## src/rtl/id_ex_hazard_reg_if.sv

```systemverilog
// ID/EX boundary bundle: decoded operands and controls from ID, registered copies toward EX,
// plus the interlock and flush signals exchanged with the front end.
interface id_ex_hazard_reg_if #(
  parameter int DATA_W   = 32,
  parameter int REG_W    = 5,
  parameter int ALU_OP_W = 3,
  parameter int CNT_W    = 16
);
  logic                id_valid;
  logic [DATA_W-1:0]   id_Da;
  logic [DATA_W-1:0]   id_Db;
  logic [DATA_W-1:0]   id_imm;
  logic [REG_W-1:0]    id_Rs;
  logic [REG_W-1:0]    id_Rt;
  logic [REG_W-1:0]    id_RegDst;
  logic                id_readRs;
  logic                id_readRt;
  logic                id_RegWrite;
  logic                id_MemRead;
  logic                id_MemWrite;
  logic [ALU_OP_W-1:0] id_ALUop;
  logic                flush;

  logic                stall_if_id;
  logic                ex_valid;
  logic [DATA_W-1:0]   ex_Da;
  logic [DATA_W-1:0]   ex_Db;
  logic [DATA_W-1:0]   ex_imm;
  logic [REG_W-1:0]    ex_Rs;
  logic [REG_W-1:0]    ex_Rt;
  logic [REG_W-1:0]    ex_RegDst;
  logic                ex_readRs;
  logic                ex_readRt;
  logic                ex_RegWrite;
  logic                ex_MemRead;
  logic                ex_MemWrite;
  logic [ALU_OP_W-1:0] ex_ALUop;
  logic [CNT_W-1:0]    stall_count;

  modport master (
    output id_valid, id_Da, id_Db, id_imm, id_Rs, id_Rt, id_RegDst, id_readRs, id_readRt,
           id_RegWrite, id_MemRead, id_MemWrite, id_ALUop, flush,
    input  stall_if_id, ex_valid, ex_Da, ex_Db, ex_imm, ex_Rs, ex_Rt, ex_RegDst, ex_readRs,
           ex_readRt, ex_RegWrite, ex_MemRead, ex_MemWrite, ex_ALUop, stall_count
  );

  modport slave (
    input  id_valid, id_Da, id_Db, id_imm, id_Rs, id_Rt, id_RegDst, id_readRs, id_readRt,
           id_RegWrite, id_MemRead, id_MemWrite, id_ALUop, flush,
    output stall_if_id, ex_valid, ex_Da, ex_Db, ex_imm, ex_Rs, ex_Rt, ex_RegDst, ex_readRs,
           ex_readRt, ex_RegWrite, ex_MemRead, ex_MemWrite, ex_ALUop, stall_count
  );
endinterface

```

## src/rtl/id_ex_hazard_reg.sv

```systemverilog
// ID/EX pipeline register with load-use interlock, branch flush and saturating stall counter.
//   state | meaning
//   RUN   | normal transfer; a load-use hazard inserts the first bubble here
//   HOLD  | extra bubbles for slow data memory, bcnt_q bubbles still to insert
module id_ex_hazard_reg #(
  parameter int DATA_W     = 32,
  parameter int REG_W      = 5,
  parameter int ALU_OP_W   = 3,
  parameter int LOAD_STALL = 1,
  parameter int CNT_W      = 16
) (
  input logic              clk,
  input logic              rst_n,
  id_ex_hazard_reg_if.slave bus
);
  localparam int BC_W = (LOAD_STALL > 1) ? $clog2(LOAD_STALL) : 1;

  typedef enum logic {RUN, HOLD} state_t;

  typedef struct packed {
    logic                valid;
    logic [DATA_W-1:0]   da;
    logic [DATA_W-1:0]   db;
    logic [DATA_W-1:0]   imm;
    logic [REG_W-1:0]    rs;
    logic [REG_W-1:0]    rt;
    logic [REG_W-1:0]    reg_dst;
    logic                read_rs;
    logic                read_rt;
    logic                reg_write;
    logic                mem_read;
    logic                mem_write;
    logic [ALU_OP_W-1:0] alu_op;
  } ex_t;

  state_t           state_q, state_d;
  logic [BC_W-1:0]  bcnt_q, bcnt_d;
  logic [CNT_W-1:0] stall_count_q, stall_count_d;
  ex_t              ex_q, ex_d, id_pkt;
  logic             hazard, stall;

  always_comb begin
    id_pkt.valid     = bus.id_valid;
    id_pkt.da        = bus.id_Da;
    id_pkt.db        = bus.id_Db;
    id_pkt.imm       = bus.id_imm;
    id_pkt.rs        = bus.id_Rs;
    id_pkt.rt        = bus.id_Rt;
    id_pkt.reg_dst   = bus.id_RegDst;
    id_pkt.read_rs   = bus.id_readRs;
    id_pkt.read_rt   = bus.id_readRt;
    id_pkt.reg_write = bus.id_RegWrite;
    id_pkt.mem_read  = bus.id_MemRead;
    id_pkt.mem_write = bus.id_MemWrite;
    id_pkt.alu_op    = bus.id_ALUop;
  end

  // R0 is hard-wired zero, so a load targeting it can never feed a dependent reader.
  assign hazard = ex_q.valid && ex_q.mem_read && (ex_q.reg_dst != '0) && bus.id_valid &&
                  ((bus.id_readRs && (bus.id_Rs == ex_q.reg_dst)) ||
                   (bus.id_readRt && (bus.id_Rt == ex_q.reg_dst)));

  always_comb begin
    state_d = state_q;
    bcnt_d  = bcnt_q;
    ex_d    = '0;
    stall   = 1'b0;
    if (bus.flush) begin
      state_d = RUN;
      bcnt_d  = '0;
    end else if (state_q == HOLD) begin
      stall  = 1'b1;
      bcnt_d = bcnt_q - BC_W'(1);
      if (bcnt_q <= BC_W'(1)) state_d = RUN;
    end else if (hazard) begin
      stall = 1'b1;
      if (LOAD_STALL > 1) begin
        state_d = HOLD;
        bcnt_d  = BC_W'(LOAD_STALL - 1);
      end
    end else if (bus.id_valid) begin
      ex_d = id_pkt;
    end
    stall_count_d = (stall && (stall_count_q != '1)) ? stall_count_q + CNT_W'(1) : stall_count_q;
  end

  always_ff @(posedge clk or negedge rst_n) begin
    if (!rst_n) begin
      state_q       <= RUN;
      bcnt_q        <= '0;
      stall_count_q <= '0;
      ex_q          <= '0;
    end else begin
      state_q       <= state_d;
      bcnt_q        <= bcnt_d;
      stall_count_q <= stall_count_d;
      ex_q          <= ex_d;
    end
  end

  assign bus.stall_if_id = stall;
  assign bus.stall_count = stall_count_q;
  assign bus.ex_valid    = ex_q.valid;
  assign bus.ex_Da       = ex_q.da;
  assign bus.ex_Db       = ex_q.db;
  assign bus.ex_imm      = ex_q.imm;
  assign bus.ex_Rs       = ex_q.rs;
  assign bus.ex_Rt       = ex_q.rt;
  assign bus.ex_RegDst   = ex_q.reg_dst;
  assign bus.ex_readRs   = ex_q.read_rs;
  assign bus.ex_readRt   = ex_q.read_rt;
  assign bus.ex_RegWrite = ex_q.reg_write;
  assign bus.ex_MemRead  = ex_q.mem_read;
  assign bus.ex_MemWrite = ex_q.mem_write;
  assign bus.ex_ALUop    = ex_q.alu_op;
endmodule

```

## src/flat_wrapper.sv

```systemverilog
// flat-port wrapper written by rule: the top's interface ports become plain ports
module id_ex_hazard_reg_flat 
#(
  parameter int DATA_W     = 32,
  parameter int REG_W      = 5,
  parameter int ALU_OP_W   = 3,
  parameter int LOAD_STALL = 1,
  parameter int CNT_W      = 16
)
  (clk, rst_n, bus_id_valid, bus_id_Da, bus_id_Db, bus_id_imm, bus_id_Rs, bus_id_Rt, bus_id_RegDst, bus_id_readRs, bus_id_readRt, bus_id_RegWrite, bus_id_MemRead, bus_id_MemWrite, bus_id_ALUop, bus_flush, bus_stall_if_id, bus_ex_valid, bus_ex_Da, bus_ex_Db, bus_ex_imm, bus_ex_Rs, bus_ex_Rt, bus_ex_RegDst, bus_ex_readRs, bus_ex_readRt, bus_ex_RegWrite, bus_ex_MemRead, bus_ex_MemWrite, bus_ex_ALUop, bus_stall_count);
  id_ex_hazard_reg_if #(.DATA_W(DATA_W), .REG_W(REG_W), .ALU_OP_W(ALU_OP_W), .CNT_W(CNT_W)) bus_i ();
  input logic clk;
  input logic rst_n;
  input wire logic [$bits(bus_i.id_valid)-1:0] bus_id_valid;
  input wire logic [$bits(bus_i.id_Da)-1:0] bus_id_Da;
  input wire logic [$bits(bus_i.id_Db)-1:0] bus_id_Db;
  input wire logic [$bits(bus_i.id_imm)-1:0] bus_id_imm;
  input wire logic [$bits(bus_i.id_Rs)-1:0] bus_id_Rs;
  input wire logic [$bits(bus_i.id_Rt)-1:0] bus_id_Rt;
  input wire logic [$bits(bus_i.id_RegDst)-1:0] bus_id_RegDst;
  input wire logic [$bits(bus_i.id_readRs)-1:0] bus_id_readRs;
  input wire logic [$bits(bus_i.id_readRt)-1:0] bus_id_readRt;
  input wire logic [$bits(bus_i.id_RegWrite)-1:0] bus_id_RegWrite;
  input wire logic [$bits(bus_i.id_MemRead)-1:0] bus_id_MemRead;
  input wire logic [$bits(bus_i.id_MemWrite)-1:0] bus_id_MemWrite;
  input wire logic [$bits(bus_i.id_ALUop)-1:0] bus_id_ALUop;
  input wire logic [$bits(bus_i.flush)-1:0] bus_flush;
  output wire logic [$bits(bus_i.stall_if_id)-1:0] bus_stall_if_id;
  output wire logic [$bits(bus_i.ex_valid)-1:0] bus_ex_valid;
  output wire logic [$bits(bus_i.ex_Da)-1:0] bus_ex_Da;
  output wire logic [$bits(bus_i.ex_Db)-1:0] bus_ex_Db;
  output wire logic [$bits(bus_i.ex_imm)-1:0] bus_ex_imm;
  output wire logic [$bits(bus_i.ex_Rs)-1:0] bus_ex_Rs;
  output wire logic [$bits(bus_i.ex_Rt)-1:0] bus_ex_Rt;
  output wire logic [$bits(bus_i.ex_RegDst)-1:0] bus_ex_RegDst;
  output wire logic [$bits(bus_i.ex_readRs)-1:0] bus_ex_readRs;
  output wire logic [$bits(bus_i.ex_readRt)-1:0] bus_ex_readRt;
  output wire logic [$bits(bus_i.ex_RegWrite)-1:0] bus_ex_RegWrite;
  output wire logic [$bits(bus_i.ex_MemRead)-1:0] bus_ex_MemRead;
  output wire logic [$bits(bus_i.ex_MemWrite)-1:0] bus_ex_MemWrite;
  output wire logic [$bits(bus_i.ex_ALUop)-1:0] bus_ex_ALUop;
  output wire logic [$bits(bus_i.stall_count)-1:0] bus_stall_count;
  assign bus_i.id_valid = bus_id_valid;
  assign bus_i.id_Da = bus_id_Da;
  assign bus_i.id_Db = bus_id_Db;
  assign bus_i.id_imm = bus_id_imm;
  assign bus_i.id_Rs = bus_id_Rs;
  assign bus_i.id_Rt = bus_id_Rt;
  assign bus_i.id_RegDst = bus_id_RegDst;
  assign bus_i.id_readRs = bus_id_readRs;
  assign bus_i.id_readRt = bus_id_readRt;
  assign bus_i.id_RegWrite = bus_id_RegWrite;
  assign bus_i.id_MemRead = bus_id_MemRead;
  assign bus_i.id_MemWrite = bus_id_MemWrite;
  assign bus_i.id_ALUop = bus_id_ALUop;
  assign bus_i.flush = bus_flush;
  assign bus_stall_if_id = bus_i.stall_if_id;
  assign bus_ex_valid = bus_i.ex_valid;
  assign bus_ex_Da = bus_i.ex_Da;
  assign bus_ex_Db = bus_i.ex_Db;
  assign bus_ex_imm = bus_i.ex_imm;
  assign bus_ex_Rs = bus_i.ex_Rs;
  assign bus_ex_Rt = bus_i.ex_Rt;
  assign bus_ex_RegDst = bus_i.ex_RegDst;
  assign bus_ex_readRs = bus_i.ex_readRs;
  assign bus_ex_readRt = bus_i.ex_readRt;
  assign bus_ex_RegWrite = bus_i.ex_RegWrite;
  assign bus_ex_MemRead = bus_i.ex_MemRead;
  assign bus_ex_MemWrite = bus_i.ex_MemWrite;
  assign bus_ex_ALUop = bus_i.ex_ALUop;
  assign bus_stall_count = bus_i.stall_count;
  id_ex_hazard_reg #(.DATA_W(DATA_W), .REG_W(REG_W), .ALU_OP_W(ALU_OP_W), .LOAD_STALL(LOAD_STALL), .CNT_W(CNT_W)) u_core (.clk(clk), .rst_n(rst_n), .bus(bus_i));
endmodule
```

## config.mk

```make
export PLATFORM = ihp-sg13g2
export DESIGN_NAME = id_ex_hazard_reg_flat
export DESIGN_NICKNAME = d
export VERILOG_FILES = /design/src/rtl/id_ex_hazard_reg_if.sv /design/src/rtl/id_ex_hazard_reg.sv /design/src/flat_wrapper.sv
export SDC_FILE = /design/constraint.sdc
export NUM_CORES = 1
export LEC_CHECK = 0
export BUFFER_PORTS_ARGS = -buffer_cell sg13g2_buf_2
export CAP_MARGIN = 10
export CORE_MARGIN = 30
export CORE_UTILIZATION = 48
export DETAILED_ROUTE_END_ITERATION = 7
export PLACE_DENSITY = 0.83
export SETUP_SLACK_MARGIN = 0.5
export SLEW_MARGIN = 20
export SYNTH_ARGS = -nofsm -noshare
export SYNTH_HDL_FRONTEND = slang
export SYNTH_SLANG_ARGS = --single-unit
```

## constraint.sdc

```tcl
create_clock -name clk -period 1.8 [get_ports clk]
set_clock_uncertainty 0.1 [all_clocks]
set_input_delay 0.36 -clock clk [delete_from_list [all_inputs] [get_ports clk]]
set_output_delay 0.36 -clock clk [all_outputs]
set_load 0.02 [all_outputs]
```

Word-level counts from Yosys, hierarchy flattened:

Index checks and enable logic that the tools add are counted.

* register bits: 136
* bits of input ports: 123
* output and inout bits: 137
* logic and storage cells: 32

* add/sub/neg operators: 1
* equality and inequality tests: 3
* mux-type cells: 5
* reductions and logical operators: 9

Operator list (count)
* two-way mux 120 bit: 3
* adder 16 x 1 -> 16 bit, second input constant: 1
* inequality test 16 bit, second input constant: 1
* == test 5 bit: 2
* logical AND 1 bit: 7
* nonzero test 5 bit: 1
* two-way mux 1 bit: 2
* logical OR 1 bit: 1

Logic depth before layout (Yosys ltp):

Gate-level depths: netlist of the first run.

* depth after elaboration: 7
* gate-level depth with buffers: 9
* depth with buffers taken out: 5

Least setup slack after synthesis of the first run:

No wires, ideal clock.

* kind: input port to output port
* start: input port bus_id_Rs[1]
* end: output port bus_stall_if_id
* data arrival time: 1.037 ns
* required time: 1.340 ns
* slack: 0.303 ns
* stages on the path: 6
* buffers on the path: 2
* path through: xor2_1 nor4_1 a22oi_1 buf_4 buf_4 nor2_1

* longest elaborated chain between the ends: 6

RTL lines
* from (decl): line flat_wrapper.sv:18 `input wire logic [$bits(bus_i.id_Rs)-1:0] bus_id_Rs;`
* == test 5 bit: line id_ex_hazard_reg.sv:60 `((bus.id_readRs && (bus.id_Rs == ex_q.reg_dst)) ||`
* logical AND 1 bit: line id_ex_hazard_reg.sv:60
* logical OR 1 bit: line id_ex_hazard_reg.sv:60
* logical AND 1 bit: line id_ex_hazard_reg.sv:59 `assign hazard = ex_q.valid && ex_q.mem_read && (ex_q.reg_dst != '0) && bus.id_valid &&`
* two-way mux 1 bit: line id_ex_hazard_reg.sv:75 `end else if (hazard) begin`
* two-way mux 1 bit: line id_ex_hazard_reg.sv:68 `if (bus.flush) begin`
* to (decl): line flat_wrapper.sv:28 `output wire logic [$bits(bus_i.stall_if_id)-1:0] bus_stall_if_id;`

Every way passes these cells.

Final worst setup path of the first run:

* start: register u_core.ex_q (netlist bit u_core.bus.ex_RegDst[1])
* end: output port bus_stall_if_id

* longest elaborated chain between the ends: 6
* elaborated cells on any way between the ends: 11
* those cells by class: 2 x eq/ne; 2 x mux; 7 x reduce/logical

RTL lines
* from (decl): line id_ex_hazard_reg.sv:39 `ex_t ex_q, ex_d, id_pkt;`
* from (signal assigned): line id_ex_hazard_reg.sv:92 `ex_q <= '0;`
* from (signal assigned): line id_ex_hazard_reg.sv:97 `ex_q <= ex_d;`
* == test 5 bit, or another cell as far along: line id_ex_hazard_reg.sv:60
* logical AND 1 bit, on equally long branches: line id_ex_hazard_reg.sv:60, id_ex_hazard_reg.sv:59, id_ex_hazard_reg.sv:61
* logical OR 1 bit / logical AND 1 bit (equally long branches): line id_ex_hazard_reg.sv:60, id_ex_hazard_reg.sv:59
* logical AND 1 bit (*): line id_ex_hazard_reg.sv:59
* two-way mux 1 bit (*): line id_ex_hazard_reg.sv:75
* two-way mux 1 bit (*): line id_ex_hazard_reg.sv:68

Mark *: on every way between the ends. The rest lies on a longest branch, timed or not.

==> run metrics, run 1 <==
status=finished with violations; failing checks=fanout limit; maximum root-to-sink buffer count=3; max-slew violation count=0; WP buf/inv=2; Detailed Route WL=28600 um; Worst Setup End Kind=output pin; core area=0.0195 mm^2; relative slew slack=86.9%; CTS root buf=buf_8; CTS tree=built; worst-path fanout max=4; Syn Nets=602; CP max-delay cell=dfrbpq_2; number of global-route vias before repair=4518; grt ovf=0; Final Cell Area=0.0157 mm^2; HP Class=input port to flip-flop; Pleak=~430 nW; largest net degree at the start of global routing=17; Seq/Total Area, Yosys=a little over two thirds; clk slew on worst S/H paths=0.03 ns; n_taps=0; TNS Setup=0 ns; GRT Resource Usage Total=under 10%; per-cell routed wire length=around 33 um; Placed Area=0.0124 mm^2; FF+latch count, synth=~140; maximum VDD drop=between 10000 and 15000 uV; Port-buffer cells=between 200 and 300; fmax=565 MHz; first-pass iteration count of the detailed router=4; io pins=260; DIE HEIGHT=200 um; DR iter-0 viols=215; worst stage delay on the critical path=0.20 ns; detailed placement HPWL=21000 um; Final Hold Vio Count=0; chip width=between 200 and 250 um; fin crit share=98.3%; # DRC=0; WS Path Type=flip-flop to output pin; # Max-Cap Violations=0; RSZ-0062 raised after global routing=true; vias=4359; Layout Nets=slightly below 1k; CP top delay family=simple AND/OR/NAND/NOR gates; syn_area_per_cell=19.7 um^2; worst endpoint data arrival time=~1.3 ns; number of diodes=0; post-layout min period=1.77 ns; synthesized area=0.00944 mm^2; antenna violations before repair=0; first-pass GRT wire length=38500 um; Worst EP required=1.34 ns; CTS H-tree depth=5; drt via density=around 5.0; R2R Setup Slk=~0.080 ns; pwr dens=547 mW/mm^2; synth unique cells=25; total power=0.00859 W; Area contributors post-synth=dfrbpq_1, nor2_1, inv_1, buf_8, xor2_1; Initial Util=about half; Worst-Skew Late Latency=0.36 ns; max-fanout violation count=1; Primary FF master, synth=dfrbpq_1; share of the synthesized area in the top cell type=about 70%; commonest cells in the netlist=dfrbpq_1, inv_1, nor2_1; Cells after Synth=479; top cell type by total area after synthesis=dfrbpq_1; Synth Warn #=1; P&R area growth vs syn=66.5%; Worst Setup Start Kind=flip-flop; antenna-violating nets left=0; Slew @ Worst Pin=0.328 ns; top-count cell post-synth=dfrbpq_1; CTS Buf Count=49; cts hold-fix bufs=0; row count=37; share of cells above drive strength 1=57.5%; final-report setup violation count=0; CTS sink count=roughly 140; Placer Congestion=between 0.6 and 0.7; critical-path cell list=xor2_1 > nor4_2 > a22oi_1 > buf_2 > nor2_2 > buf_8; die area=0.0401 mm^2
## kinds of logic (layout without fill, tap and decap cells)
kind of cell    Yosys count  count (layout)  synth area share [%]
simple gates            170             170                  14.3
mux                       3               3                 0.577
flops                   136             136                  70.6
xor+xnor                 21              21                  3.23
buf+inv                 144             536                  10.7
compound gates            5               5                 0.538
## worst paths after layout
| check | end | cells after the start | startpoint |
|---|---|---|---|
| max in group asynchronous | u_core.bus.ex_Da[11]$_DFF_PN0_ | 3 | rst_n |
| worst min-delay path | u_core.bus.ex_Da[17]$_DFF_PN0_ | 3 | bus_id_Da[17] |
| worst min register to register | u_core.bus.stall_count[10]$_DFFE_PN0P_ | 1 | u_core.bus.stall_count[10]$_DFFE_PN0P_ |
| worst max register to register | u_core.bus.ex_RegDst[1]$_DFF_PN0_ | 13 | u_core.bus.ex_RegDst[1]$_DFF_PN0_ |
| min in group asynchronous | u_core.bus.ex_imm[31]$_DFF_PN0_ | 1 | rst_n |
| worst max-delay path | bus_stall_if_id | 6 | u_core.bus.ex_RegDst[1]$_DFF_PN0_ |
## power breakdown
part | switching (W) | total (W) | internal, W
combinational | 0.000302 | 0.000624 | 0.000322
clock | 0.00111 | 0.00375 | 0.00264
sequential | 0.0000233 | 0.00422 | 0.00419
## per-layer routing
layer / track usage [%] / up-vias / wire [um]
Metal4: 0 / 0 / 251
Metal2: 22.4 / 2017 / 15500
Metal1: - / 2282 / -
Metal5: 0 / - / 0
Metal3: 14.7 / 60 / 12800
## repair_timing
item                       CTS  global route
pin swaps                    5            24
resized for setup           87            47
setup buffers               22            18
setup endpoints to repair  136           137
## flip-flops by register name, summed over array words and instances, names as in the netlist
signal	cells
u_core.bus.ex_readRs	1
u_core.bus.ex_valid	1
u_core.bus.ex_RegWrite	1
u_core.bus.stall_count	16
u_core.bus.ex_readRt	1
u_core.bus.ex_MemWrite	1
u_core.bus.ex_imm	32
u_core.bus.ex_Rs	5
u_core.bus.ex_RegDst	5
u_core.bus.ex_Rt	5
u_core.bus.ex_Da	32
u_core.bus.ex_Db	32
u_core.bus.ex_ALUop	3
u_core.bus.ex_MemRead	1
## cell usage in the layout, fill, tap and decap left out, drive strengths merged
master	n
a21o	1
xor2	17
nand4	3
nand2	10
or4	1
a22oi	1
nor2	125
nand3	7
nor3	5
inv	135
xnor2	4
nor2b	1
o21ai	1
nor4	13
or2	1
dfrbpq	136
buf	401
a21oi	2
nand2b	2
or3	2
mux2	3
## worst min-delay path, delay by kind of cell
kind          cells  cell delay (ns)
buf+inv           2             0.10
simple gates      1             0.03
## cell type report
| cell class | instances | area, um^2 |
|---|---|---|
| sequential | 136 | 6670 |
| multi-input combinational | 199 | 2350 |
| fill | 627 | 3830 |
| timing repair buffer | 352 | 4450 |
| clock buffer | 49 | 1500 |
| inverter | 127 | 697 |
| clock inverter | 8 | 43.5 |
## stage by stage
stage / util, % / instances / hold slack (ns) / setup slack, ns
2_1_floorplan: - / 479 / 0.225 / 0.374
3_3_place_gp: 63.3 / 773 / 0.185 / 0.116
3_5_place_dp: 63.4 / 774 / 0.182 / -0.0802
4_1_cts: 77.1 / 853 / 0.0252 / 0.0986
5_1_grt: 80.4 / 871 / 0.0241 / -0.0402
6_report: 80.4 / 871 / 0.0498 / 0.0311
Power figures use the tool's default switching activity.
==> inputs of run 2 (changes only) <==
- REMOVE_ABC_BUFFERS: not set -> 1
==> run metrics, run 2 (synthesis results as in run 1) <==
status=finished with violations (unchanged); failing checks=fanout limit (unchanged); HP Start=bus_id_Da[16] (was bus_id_Da[17]); CTS sink count=136 (unchanged); Final Hold Vio Count=0 (unchanged); core area=0.0195 mm^2 (unchanged); Non-Filler Instances=865 (was 871); CTS Buf Count=49 (unchanged); Metal4 Routed Length=990 um (was 251 um); worst setup path start=u_core.bus.ex_RegDst[2]$_DFF_PN0_ (was u_core.bus.ex_RegDst[1]$_DFF_PN0_); first-pass GRT wire length=40300 um (was 38500 um); Slew @ Worst Pin=0.322 ns (was 0.328 ns); internal power=0.00715 W (was 0.00716 W); n_taps=0 (unchanged); Sequential Area=0.00667 mm^2 (unchanged); Port-buffer cells=259 (unchanged); number of diodes=0 (unchanged); Inst Count DP=774 (unchanged); fin crit share=96.0% (was 98.3%); maximum VDD drop=17500 uV (was 10900 uV); Detailed Route WL=30300 um (was 28600 um); RSZ-0062 raised after global routing=true (unchanged); # DRC=0 (unchanged); final-report setup violation count=0 (unchanged); cts hold-fix bufs=0 (unchanged); post-layout min period=1.73 ns (was 1.77 ns); WS Path Type=flip-flop to output pin (unchanged); DR WL Metal3=12500 um (was 12800 um); commonest non-fill, non-tap cell in the layout=buf_2 (unchanged); Placer Congestion=0.622 (was 0.620); pwr dens=551 mW/mm^2 (was 547 mW/mm^2); first-pass iteration count of the detailed router=4 (unchanged); Layout Nets=982 (was 988); largest net degree at the start of global routing=17 (unchanged); # Max-Cap Violations=0 (unchanged); share of power burned in registers=49.0% (was 49.1%); Metal2 wire length=16800 um (was 15500 um); Worst Setup Start Kind=flip-flop (unchanged); worst-path fanout max=4 (unchanged); share of cells above drive strength 1=58.3% (was 57.5%); Clk network pwr share=43.8% (was 43.7%); antenna-violating nets left=0 (unchanged); die area=0.0401 mm^2 (unchanged); P_sw=0.00146 W (was 0.00144 W); relative slew slack=87.1% (was 86.9%); Worst EP required=1.34 ns (about the same); fillers=634 (was 627); max-fanout violation count=1 (unchanged); CTS tree=built (unchanged); max-slew violation count=0 (unchanged); Worst-Skew Late Latency=0.36 ns (about the same); P&R area growth vs syn=65.5% (was 66.5%); Initial Util=48.3% (unchanged); DR iter-0 viols=336 (was 215); io pins=260 (unchanged); TNS Setup=0 ns (unchanged); detailed placement HPWL=20800 um (was 21000 um); Net Sw Frac=16.9% (was 16.7%); row count=37 (unchanged); GRT Resource Usage Total=9.52% (was 9.08%); DIE HEIGHT=200 um (unchanged); Worst Setup End Kind=output pin (unchanged); chip width=200 um (unchanged); CTS H-tree depth=5 (unchanged); Final Cell Area=0.0156 mm^2 (was 0.0157 mm^2); most frequent cells in the layout=buf_2, inv_1, dfrbpq_1 (unchanged); Layout Utilization=79.9% (was 80.4%); drt via density=5.27 (was 5.00); number of global-route vias before repair=4619 (was 4518); HP Class=input port to flip-flop (unchanged); reg2reg start=u_core.bus.ex_RegDst[2]$_DFF_PN0_ (was u_core.bus.ex_RegDst[1]$_DFF_PN0_); antenna violations before repair=0 (unchanged); clk slew on worst S/H paths=0.02 ns (was 0.03 ns); combinational share of power=7.3% (about the same); maximum root-to-sink buffer count=3 (unchanged); Pleak=432 nW (was 427 nW); fmax=579 MHz (was 565 MHz); total power=0.00861 W (was 0.00859 W); worst endpoint data arrival time=1.27 ns (was 1.31 ns); grt ovf=0 (unchanged); CTS root buf=buf_8 (unchanged); vias=4555 (was 4359); multi-input gate area in the final layout=0.00237 mm^2 (was 0.00235 mm^2); Placed Area=0.0119 mm^2 (was 0.0124 mm^2); per-cell routed wire length=35.1 um (was 32.8 um)
[run 2: cell types whose count changed in the layout (fill, tap and decap cells not counted), moves of 2 or more]
| cell | previous run | this run |
|---|---|---|
| nor2_1 | 6 | 4 |
| buf_1 | 41 | 37 |
| buf_8 | 44 | 49 |
| buf_2 | 267 | 263 |
| buf_16 | 48 | 44 |
| nor2_2 | 119 | 121 |
[run 2: worst paths after layout]
kind	endpoint	slack, ns	cells past startpoint
setup / recovery	bus_stall_if_id	0.07	6
hold / removal	u_core.bus.ex_Da[16]$_DFF_PN0_	0.05	3
setup reg to reg	u_core.bus.ex_Db[22]$_DFF_PN0_	0.20	11
hold reg to reg	u_core.bus.stall_count[9]$_DFFE_PN0P_	0.20	1
max in group asynchronous	u_core.bus.ex_Rs[1]$_DFF_PN0_	0.79	4
min in group asynchronous	u_core.bus.ex_Da[11]$_DFF_PN0_	0.29	2
[run 2: routing by layer]
metal / part of all wire [%] / global-route usage (%) / up-vias
Metal5: 0 / 0 / -
Metal4: 3.3 / 0.279 / 0
Metal3: 41 / 14.1 / 122
Metal1: - / - / 2279
Metal2: 56 / 25.0 / 2154
[run 2: power groups by stage]
stage	clock network [W]	logic, W	registers (W)
after floorplan	0	0.000101	0.00430
after CTS	0.00375	0.000578	0.00422
after global placement	0	0.000399	0.00424
after global routing	0.00393	0.000662	0.00422
final	0.00377	0.000625	0.00422
after detailed placement	0	0.000412	0.00424
[run 2: metrics by stage]
step	hold slack [ns]	worst slack, ns
after global routing	0.0206	0.00597
after detailed placement	0.190	-0.0778
final	0.0487	0.0724
after floorplan	0.225	-2.22
after global placement	0.183	0.0611
after CTS	0.0308	0.0718
[run 2: cell type report]
type / instances / area share [%]
timing repair buffer: 346 / 27.7
clock buffer: 49 / 9.63
clock inverter: 8 / 0.279
sequential: 136 / 42.7
multi-input combinational: 199 / 15.2
inverter: 127 / 4.46
[run 2: critical path, cell delays in order, from the launching register on]
cell and delay (ns):
dfrbpq_2 0.21, xor2_1 0.11, nor4_2 0.17, a22oi_1 0.13, buf_4 0.11, nor2_2 0.07, buf_8 0.10
[run 2: what timing repair did]
action,CTS,global route
pin swaps,7,28
gates resized for setup,212,38
setup buffers,22,12
setup endpoints to repair,137,137
